<file path="src/rtl/fir_csa_scheduler_if.sv">
// Stream, coefficient and carry-save-adder signals of the FIR tap scheduler.
// The slave modport is the scheduler's view; master is the surrounding datapath/environment.
interface fir_csa_scheduler_if #(
    parameter int DW = 16,
    parameter int CW = 16,
    parameter int AW = 4
);
    logic          in_valid;
    logic          in_ready;
    logic [DW-1:0] in_data;
    logic          coef_we;
    logic [AW-1:0] coef_addr;
    logic [CW-1:0] coef_wdata;
    logic [31:0]   csa_a;
    logic [31:0]   csa_b;
    logic [31:0]   csa_c;
    logic [31:0]   csa_sum;
    logic          out_valid;
    logic          out_ready;
    logic [31:0]   out_data;

    modport master (
        output in_valid, in_data, coef_we, coef_addr, coef_wdata, csa_sum, out_ready,
        input  in_ready, csa_a, csa_b, csa_c, out_valid, out_data
    );

    modport slave (
        input  in_valid, in_data, coef_we, coef_addr, coef_wdata, csa_sum, out_ready,
        output in_ready, csa_a, csa_b, csa_c, out_valid, out_data
    );
endinterface

</file>
<file path="src/rtl/fir_csa_scheduler.sv">
// Time-multiplexed FIR: owns delay line and coefficients, feeds two tap products per
// cycle into one external 3-operand carry-save adder, one result per accepted sample.
module fir_csa_scheduler #(
    parameter int TAPS = 16,
    parameter int DW   = 16,
    parameter int CW   = 16
) (
    input  logic                  clk,
    input  logic                  rst_n,
    output logic                  busy,
    fir_csa_scheduler_if.slave    bus
);
    localparam int AW = (TAPS > 1) ? $clog2(TAPS) : 1;
    localparam int PW = DW + CW;

    typedef enum logic [1:0] {
        IDLE  = 2'd0,
        ACCUM = 2'd1,
        DONE  = 2'd2
    } state_t;

    state_t               state_r;
    state_t               state_nx_s;
    logic signed [DW-1:0] x_r [TAPS];
    logic signed [CW-1:0] h_r [TAPS];
    logic [31:0]          acc_r;
    logic [31:0]          out_data_r;
    logic                 out_valid_r;
    // Holds the even tap index 2*pair, so the odd partner is just the LSB set.
    logic [AW-1:0]        tap_idx_r;
    logic [AW-1:0]        odd_idx_s;
    logic signed [PW-1:0] prod_even_s;
    logic signed [PW-1:0] prod_odd_s;
    logic [31:0]          csa_a_s;
    logic [31:0]          csa_b_s;
    logic [31:0]          csa_c_s;
    logic                 accept_s;
    logic                 last_pass_s;

    assign odd_idx_s   = tap_idx_r | AW'(1);
    assign prod_even_s = h_r[tap_idx_r] * x_r[tap_idx_r];
    assign prod_odd_s  = h_r[odd_idx_s] * x_r[odd_idx_s];
    assign accept_s    = bus.in_valid & (state_r == IDLE);
    assign last_pass_s = (tap_idx_r == AW'(TAPS - 2));

    assign bus.in_ready  = (state_r == IDLE);
    assign busy          = (state_r != IDLE);
    assign bus.out_valid = out_valid_r;
    assign bus.out_data  = out_data_r;
    assign bus.csa_a     = csa_a_s;
    assign bus.csa_b     = csa_b_s;
    assign bus.csa_c     = csa_c_s;

    // Next-state decode and adder operand steering.
    always_comb begin
        state_nx_s = state_r;
        csa_a_s    = 32'd0;
        csa_b_s    = 32'd0;
        csa_c_s    = 32'd0;
        case (state_r)
            IDLE: begin
                if (accept_s) state_nx_s = ACCUM;
                else          state_nx_s = IDLE;
            end
            ACCUM: begin
                csa_a_s = acc_r;
                csa_b_s = 32'(prod_even_s);
                csa_c_s = 32'(prod_odd_s);
                if (last_pass_s) state_nx_s = DONE;
                else             state_nx_s = ACCUM;
            end
            DONE: begin
                if (bus.out_ready) state_nx_s = IDLE;
                else               state_nx_s = DONE;
            end
            default: state_nx_s = IDLE;
        endcase
    end

    // FSM state register.
    always_ff @(posedge clk) begin
        if (!rst_n) state_r <= IDLE;
        else        state_r <= state_nx_s;
    end

    // Delay line, coefficient bank, accumulator and result register.
    always_ff @(posedge clk) begin
        if (!rst_n) begin
            for (int k = 0; k < TAPS; k++) begin
                x_r[k] <= '0;
                h_r[k] <= '0;
            end
            acc_r       <= 32'd0;
            tap_idx_r   <= '0;
            out_valid_r <= 1'b0;
            out_data_r  <= 32'd0;
        end else begin
            case (state_r)
                IDLE: begin
                    if (bus.coef_we) h_r[bus.coef_addr] <= $signed(bus.coef_wdata);
                    if (accept_s) begin
                        for (int k = 1; k < TAPS; k++) x_r[k] <= x_r[k-1];
                        x_r[0]    <= $signed(bus.in_data);
                        acc_r     <= 32'd0;
                        tap_idx_r <= '0;
                    end
                end
                ACCUM: begin
                    acc_r     <= bus.csa_sum;
                    tap_idx_r <= tap_idx_r + AW'(2);
                    if (last_pass_s) begin
                        out_valid_r <= 1'b1;
                        out_data_r  <= bus.csa_sum;
                    end
                end
                DONE: begin
                    if (bus.out_ready) out_valid_r <= 1'b0;
                end
                default: out_valid_r <= 1'b0;
            endcase
        end
    end
endmodule
</file>
<file path="src/flat_wrapper.sv">
// flat-port wrapper written by rule: the top's interface ports become plain ports
module fir_csa_scheduler_flat 
#(
    parameter int TAPS = 16,
    parameter int DW   = 16,
    parameter int CW   = 16
)
  (clk, rst_n, busy, bus_in_valid, bus_in_data, bus_coef_we, bus_coef_addr, bus_coef_wdata, bus_csa_sum, bus_out_ready, bus_in_ready, bus_csa_a, bus_csa_b, bus_csa_c, bus_out_valid, bus_out_data);
  fir_csa_scheduler_if #(.DW(DW), .CW(CW)) bus_i ();
  input  logic clk;
  input  logic rst_n;
  output logic busy;
  input wire logic [$bits(bus_i.in_valid)-1:0] bus_in_valid;
  input wire logic [$bits(bus_i.in_data)-1:0] bus_in_data;
  input wire logic [$bits(bus_i.coef_we)-1:0] bus_coef_we;
  input wire logic [$bits(bus_i.coef_addr)-1:0] bus_coef_addr;
  input wire logic [$bits(bus_i.coef_wdata)-1:0] bus_coef_wdata;
  input wire logic [$bits(bus_i.csa_sum)-1:0] bus_csa_sum;
  input wire logic [$bits(bus_i.out_ready)-1:0] bus_out_ready;
  output wire logic [$bits(bus_i.in_ready)-1:0] bus_in_ready;
  output wire logic [$bits(bus_i.csa_a)-1:0] bus_csa_a;
  output wire logic [$bits(bus_i.csa_b)-1:0] bus_csa_b;
  output wire logic [$bits(bus_i.csa_c)-1:0] bus_csa_c;
  output wire logic [$bits(bus_i.out_valid)-1:0] bus_out_valid;
  output wire logic [$bits(bus_i.out_data)-1:0] bus_out_data;
  assign bus_i.in_valid = bus_in_valid;
  assign bus_i.in_data = bus_in_data;
  assign bus_i.coef_we = bus_coef_we;
  assign bus_i.coef_addr = bus_coef_addr;
  assign bus_i.coef_wdata = bus_coef_wdata;
  assign bus_i.csa_sum = bus_csa_sum;
  assign bus_i.out_ready = bus_out_ready;
  assign bus_in_ready = bus_i.in_ready;
  assign bus_csa_a = bus_i.csa_a;
  assign bus_csa_b = bus_i.csa_b;
  assign bus_csa_c = bus_i.csa_c;
  assign bus_out_valid = bus_i.out_valid;
  assign bus_out_data = bus_i.out_data;
  fir_csa_scheduler #(.TAPS(TAPS), .DW(DW), .CW(CW)) u_core (.clk(clk), .rst_n(rst_n), .busy(busy), .bus(bus_i));
endmodule
</file>
<file path="config.mk">
export PLATFORM = ihp-sg13g2
export DESIGN_NAME = fir_csa_scheduler_flat
export DESIGN_NICKNAME = d
export VERILOG_FILES = /design/src/rtl/fir_csa_scheduler_if.sv /design/src/rtl/fir_csa_scheduler.sv /design/src/flat_wrapper.sv
export SDC_FILE = /design/constraint.sdc
export NUM_CORES = 2
export LEC_CHECK = 0
export BUFFER_PORTS_ARGS = -buffer_cell sg13g2_buf_2
export CAP_MARGIN = 30
export CORE_UTILIZATION = 40
export CTS_CLUSTER_SIZE = 8
export DETAILED_ROUTE_END_ITERATION = 10
export PLACE_DENSITY_LB_ADDON = 0.25
export SETUP_SLACK_MARGIN = 0.3
export SLEW_MARGIN = 40
export SYNTH_ARGS = -nofsm -noshare
export SYNTH_HDL_FRONTEND = slang
export SYNTH_SLANG_ARGS = --single-unit
</file>
<file path="constraint.sdc">
create_clock -name clk -period 6.36 [get_ports clk]
set_input_delay 1.908 -clock clk [delete_from_list [all_inputs] [get_ports clk]]
set_output_delay 1.908 -clock clk [all_outputs]
set_load 0.005 [all_outputs]
</file>
### After elaboration in Yosys (flattened, before gate mapping)

Memory sizes are Yosys's and may differ from the RTL's. A register that Yosys moved wholly into a read port is not among the register bits.
Cells that the tools add are included.

| operators by class | value |
|---|---|
| mux-type cells | 50 |
| bitwise logic cells | 18 |
| shifts and indexed selects | 0 |
| div/mod/pow operators | 0 |
| eq/ne operators | 6 |
| add/subtract/negate cells | 1 |
| multiply operators | 2 |
| reductions and logical operators | 7 |
| order comparisons | 0 |

Operator list:

| operator | number |
|---|---|
| $mux 16 | 17 |
| $mux 32 | 4 |
| $mul 16x16->32 | 2 |
| $pmux 32 s2 | 1 |
| $mux 4 | 10 |
| $or 1x1->1 | 16 |
| $reduce_or 16->1 | 1 |
| $mux 1 | 13 |
| $pmux 4 s2 | 1 |
| $pmux 2 s3 | 1 |
| $add 4x2->4 const B | 1 |
| $eq 4x4->1 const B | 1 |
| $mux 2 | 2 |
| $ne 2x1->1 const B | 2 |
| $reduce_and 2->1 | 2 |
| $reduce_bool 2->1 | 2 |
| $pmux 1 s3 | 1 |
| $reduce_and 3->1 | 1 |
| $eq 2x1->1 const B | 1 |
| $eq 2x2->1 const B | 1 |
| $logic_not 2->1 | 1 |
| $ne 2x2->1 const B | 1 |
| $and 1x1->1 | 1 |
| $not 1->1 | 1 |

| word-level totals | value |
|---|---|
| output and inout bits | 131 |
| register bits | 71 |
| bits in latches | 0 |
| input bits | 73 |
| RAM bits | 512 |
| ROM bits | 0 |
| memories | 2 |

Memory list:

| memory | words | width | read ports | clocked after memory_dff | wr ports | line | source |
|---|---|---|---|---|---|---|---|
| u_core.h_r | 16 | 16 | 2 | 2 | 16 | fir_csa_scheduler.sv:25 | `logic signed [CW-1:0] h_r [TAPS];` |
| u_core.x_r | 16 | 16 | 17 | 2 | 16 | fir_csa_scheduler.sv:24 | `logic signed [DW-1:0] x_r [TAPS];` |

### Depth between registers and ports, before layout

| logic depth | value |
|---|---|
| depth in word-level cells | 7 |
| depth in mapped cells | 45 |
| depth with buffers taken out | 32 |

### Worst setup path after synthesis

No wires, ideal clock.

| timing path | value |
|---|---|
| kind | reg-to-output |
| start | register (tool-made name) |
| end | output bus_csa_b[30] |
| arrival | 4.921 ns |
| cell stages (with the launch flop) | 42 |
| slack | -0.469 ns |
| cell sequence | dfrbpq_1 buf_16 buf_16 buf_16 buf_16 mux4_1 mux4_1 buf_4 nand2_1 xor2_1 xor2_1 xnor2_1 xnor2_1 buf_4 xnor2_1 mux2_1 buf_2 and3_1 [6 not listed] a21oi_1 or2_1 a21oi_1 a22oi_1 buf_4 o21ai_1 a22oi_1 o21ai_1 a21oi_2 o21ai_1 a22oi_1 o21ai_1 buf_4 a21o_1 o21ai_1 a21oi_2 xnor2_1 nor2_1 |

RTL lines:

| item | line | source |
|---|---|---|
| end: declaration | flat_wrapper.sv:22 | `output wire logic [$bits(bus_i.csa_b)-1:0] bus_csa_b;` |

==> flow_summary.ini <==
[global_route]
antenna_found_initial = 5
grt_util_all_layers_pct = 10.58
grt-ovfl-total = 0
grt_pass1_vias = 55150
grt_pass1_wl_um = 363900
grt_max_degree = 17

[die]
taps = 0
rows = 130
io_pins = 204
dieArea_sq_um = 280400
die_w_um = 529.5
die_y_um = 529.5
start_util_pct = 40.30
coreArea_sq_um = 242700

[yosys]
yosysSeqAreaShare_pct = 29.41
yosysWarnings = 1
synth_ff_type = dfrbpq_1
synth_seq_cells = 587
synth_cell_types = 40
syn-cell-area_sq_um = 97810
avgSynthCellArea_sq_um = 13.96
syn-instance-count = 7004

[finish]
n_fill_cell = 14230
final_area_sq_um = 127700
final_nets = 10340
fin_cells = 10270
fin_util_pct = 52.60
area_growth_pct = 30.54
drive_gt1_share_pct = 8.021

[route]
antenna_left = 0
routed_wl_um = 236500
route.vias.total = 56290
drtIter0Drc = 2972
post_drt_wl_per_cell_um = 23.02
vias_per_cell = 5.479
dr.pass1.iters = 5
drc = 0

[run_status]
outcome = finished, violations left
violations = fanout limit, setup timing

[sta]
final.min_clock_period_ps = 7872
setup_slack_ps = -1512
worst_pin_slew_ps = 791.4
slew_headroom_pct = 68.44
fin_skew_ps = 15.31
rsz0062_at_grt = yes
drv_fanout = 1
drv_slew = 0
fmax_ghz = 0.1270
setup_violations = 32
hold_viol = 0
period_share_pct = 123.8

[setup_path]
crit_family = buffers and inverters
cp-start-kind = flop
cp.arrival_ps = 5960
required_ps = 4450
crit_path_max_incr_delay_ps = 250
slowest_stage = xnor2_1
crit_type = flop to output pin
cp_common_cell = buf_1
crit_fanout = 8
critPathBufInv = 47
endpoint_kind = output pin

[clock_tree]
htree_num_levels = 4
clk_path_buf_depth = 3
insertion_delay_ps = 340
cts_sinks = 587
clkTransAtPathRegs_ps = 20
cts-buffers-inserted = 91
clock-root-buffer = buf_16
cts_tree = done

[flow_run]
maxCapViolations = 0

[placed_design]
io_buffers = 203
placed_area_sq_um = 119900
dp.cells = 9895
gp_congestion = 0.4729
dp_hpwl_um = 194400

[power]
power_w = 0.009166
ir_worst_vdd_v = 0.003957
leakage_nw = 7847
power.density_nw_per_um2 = 71.79

[hold_path]
hold_path_class = flop to flop
synth_stat cells (7+ instances only):
library cell	number	area [sq um]
nand2_1	1111	8063
xnor2_1	809	11740
o21ai_1	709	6432
dfrbpq_1	587	28760
nor2_1	526	3817
buf_1	448	3251
inv_1	405	2204
a22oi_1	344	3732
a21oi_1	343	3112
xor2_1	276	4006
nand3_1	249	2259
mux4_1	220	8383
a21o_1	147	1867
and2_1	124	1125
nand2b_1	121	1098
buf_2	91	825.6
nor2b_1	76	689.5
mux2_1	60	1089
or2_1	57	517.1
buf_4	50	725.8
nor3_1	46	417.3
buf_8	44	1038
a221oi_1	34	493.5
nand4_1	22	239.5
and3_1	18	228.6
buf_16	18	816.5
or3_1	15	190.5
nand3b_1	11	139.7
nand2_2	8	87.09
nor4_1	7	76.20
registers in the layout (all words and copies together) (netlist names), named ones only:
| register | cells |
|---|---|
| u_core.bus.out_data | 32 |
| u_core.h_r | 256 |
| u_core.bus.out_valid | 1 |
| u_core.acc_r | 32 |
| u_core.tap_idx_r | 4 |
| u_core.x_r | 256 |
| u_core.state_r | 2 |
path summary, 6_finish.rpt:
| check | cells after the start | endpoint | from | slack [ps] |
|---|---|---|---|---|
| worst min register to register | 2 | u_core.h_r[14][14] | u_core.h_r[14][14] | 290 |
| worst min-delay path | 2 | u_core.h_r[14][14] | u_core.h_r[14][14] | 290 |
| worst max register to register | 9 | u_core.h_r[11][6] | u_core.state_r[0] | 3370 |
| worst max-delay path | 62 | bus_csa_c[8] | flop | -1510 |
logic make-up (layout without fill, tap and decap cells):
family	after synthesis	in the layout	share of synthesized area, %
AOI/OAI and AO/OA	1584	1584	16.09
xor gates and xnor gates	1085	1085	16.10
buffers and inverters	1059	3742	9.087
DFF	587	587	29.41
muxes	280	280	9.685
other	1	588	0.007421
and+or+nand+nor	2408	2408	19.62
per-stage QoR:
stage	setup slack, ps	hold WS [ps]	TNS (ps)
2_1_floorplan	-333.5	260.0	-1299
3_3_place_gp	-855.6	271.2	-9662
3_5_place_dp	-863.9	286.5	-11860
4_1_cts	-1246	294.5	-26060
5_1_grt	-1960	313.5	-47290
6_report	-1512	293.5	-27780
worst reg2reg max path, stage by stage, from the launching register on:
cell and delay, ps:
dfrbpq_1 210, nor2_1 270, nand3_1 670, nor3_1 400, nor2b_1 520, buf_1 230
buf_1 150, buf_1 220, nand2_1 100, o21ai_1 60
where the power goes:
part	switching [W]	internal [W]	total [W]
combinational	0.000399	0.000325	0.000726
sequential	0.0000125	0.00505	0.00506
clock	0.00115	0.00223	0.00338
total	0.00156	0.00760	0.00917
metal layers:
metal | GRT usage, % | part of all wire, % | routed length [um]
Metal5 | 0 | 0.036 | 84
Metal2 | 25.90 | 53 | 125700
Metal3 | 16.83 | 43 | 100700
Metal4 | 0.4096 | 4.2 | 9997
final cells by class:
| type | instances | area (sq um) | share of cell area [%] |
|---|---|---|---|
| Multi-Input combinational cell | 5357 | 60540 | 47.42 |
| Sequential cell | 587 | 28760 | 22.53 |
| Timing Repair Buffer | 3235 | 27440 | 21.49 |
| Clock buffer | 98 | 4424 | 3.465 |
| Tie cell | 587 | 4260 | 3.337 |
| Inverter | 408 | 2234 | 1.749 |
| Clock inverter | 1 | 7.258 | 0.005684 |
| Antenna cell | 1 | 5.443 | 0.004263 |
cells in the final DEF, fill, tap and decap left out, types with 344 or more instances in the layout:
| cell type | instances |
|---|---|
| inv_1 | 403 |
| a22oi_1 | 344 |
| dfrbpq_1 | 583 |
| nand2_1 | 1083 |
| xnor2_1 | 809 |
| tiehi | 587 |
| o21ai_1 | 709 |
| buf_1 | 2631 |
| buf_2 | 414 |
| nor2_1 | 509 |
repair_timing:
| item | 4_1_cts | 5_1_grt |
|---|---|---|
| endpoints found under the setup margin | 38 | 46 |
| gates resized for setup | 124 | 114 |
| pin swaps | 149 | 112 |
| setup buffers | 232 | 47 |
| hold buffers | 0 | 0 |
(Power assumes the default switching activity.)
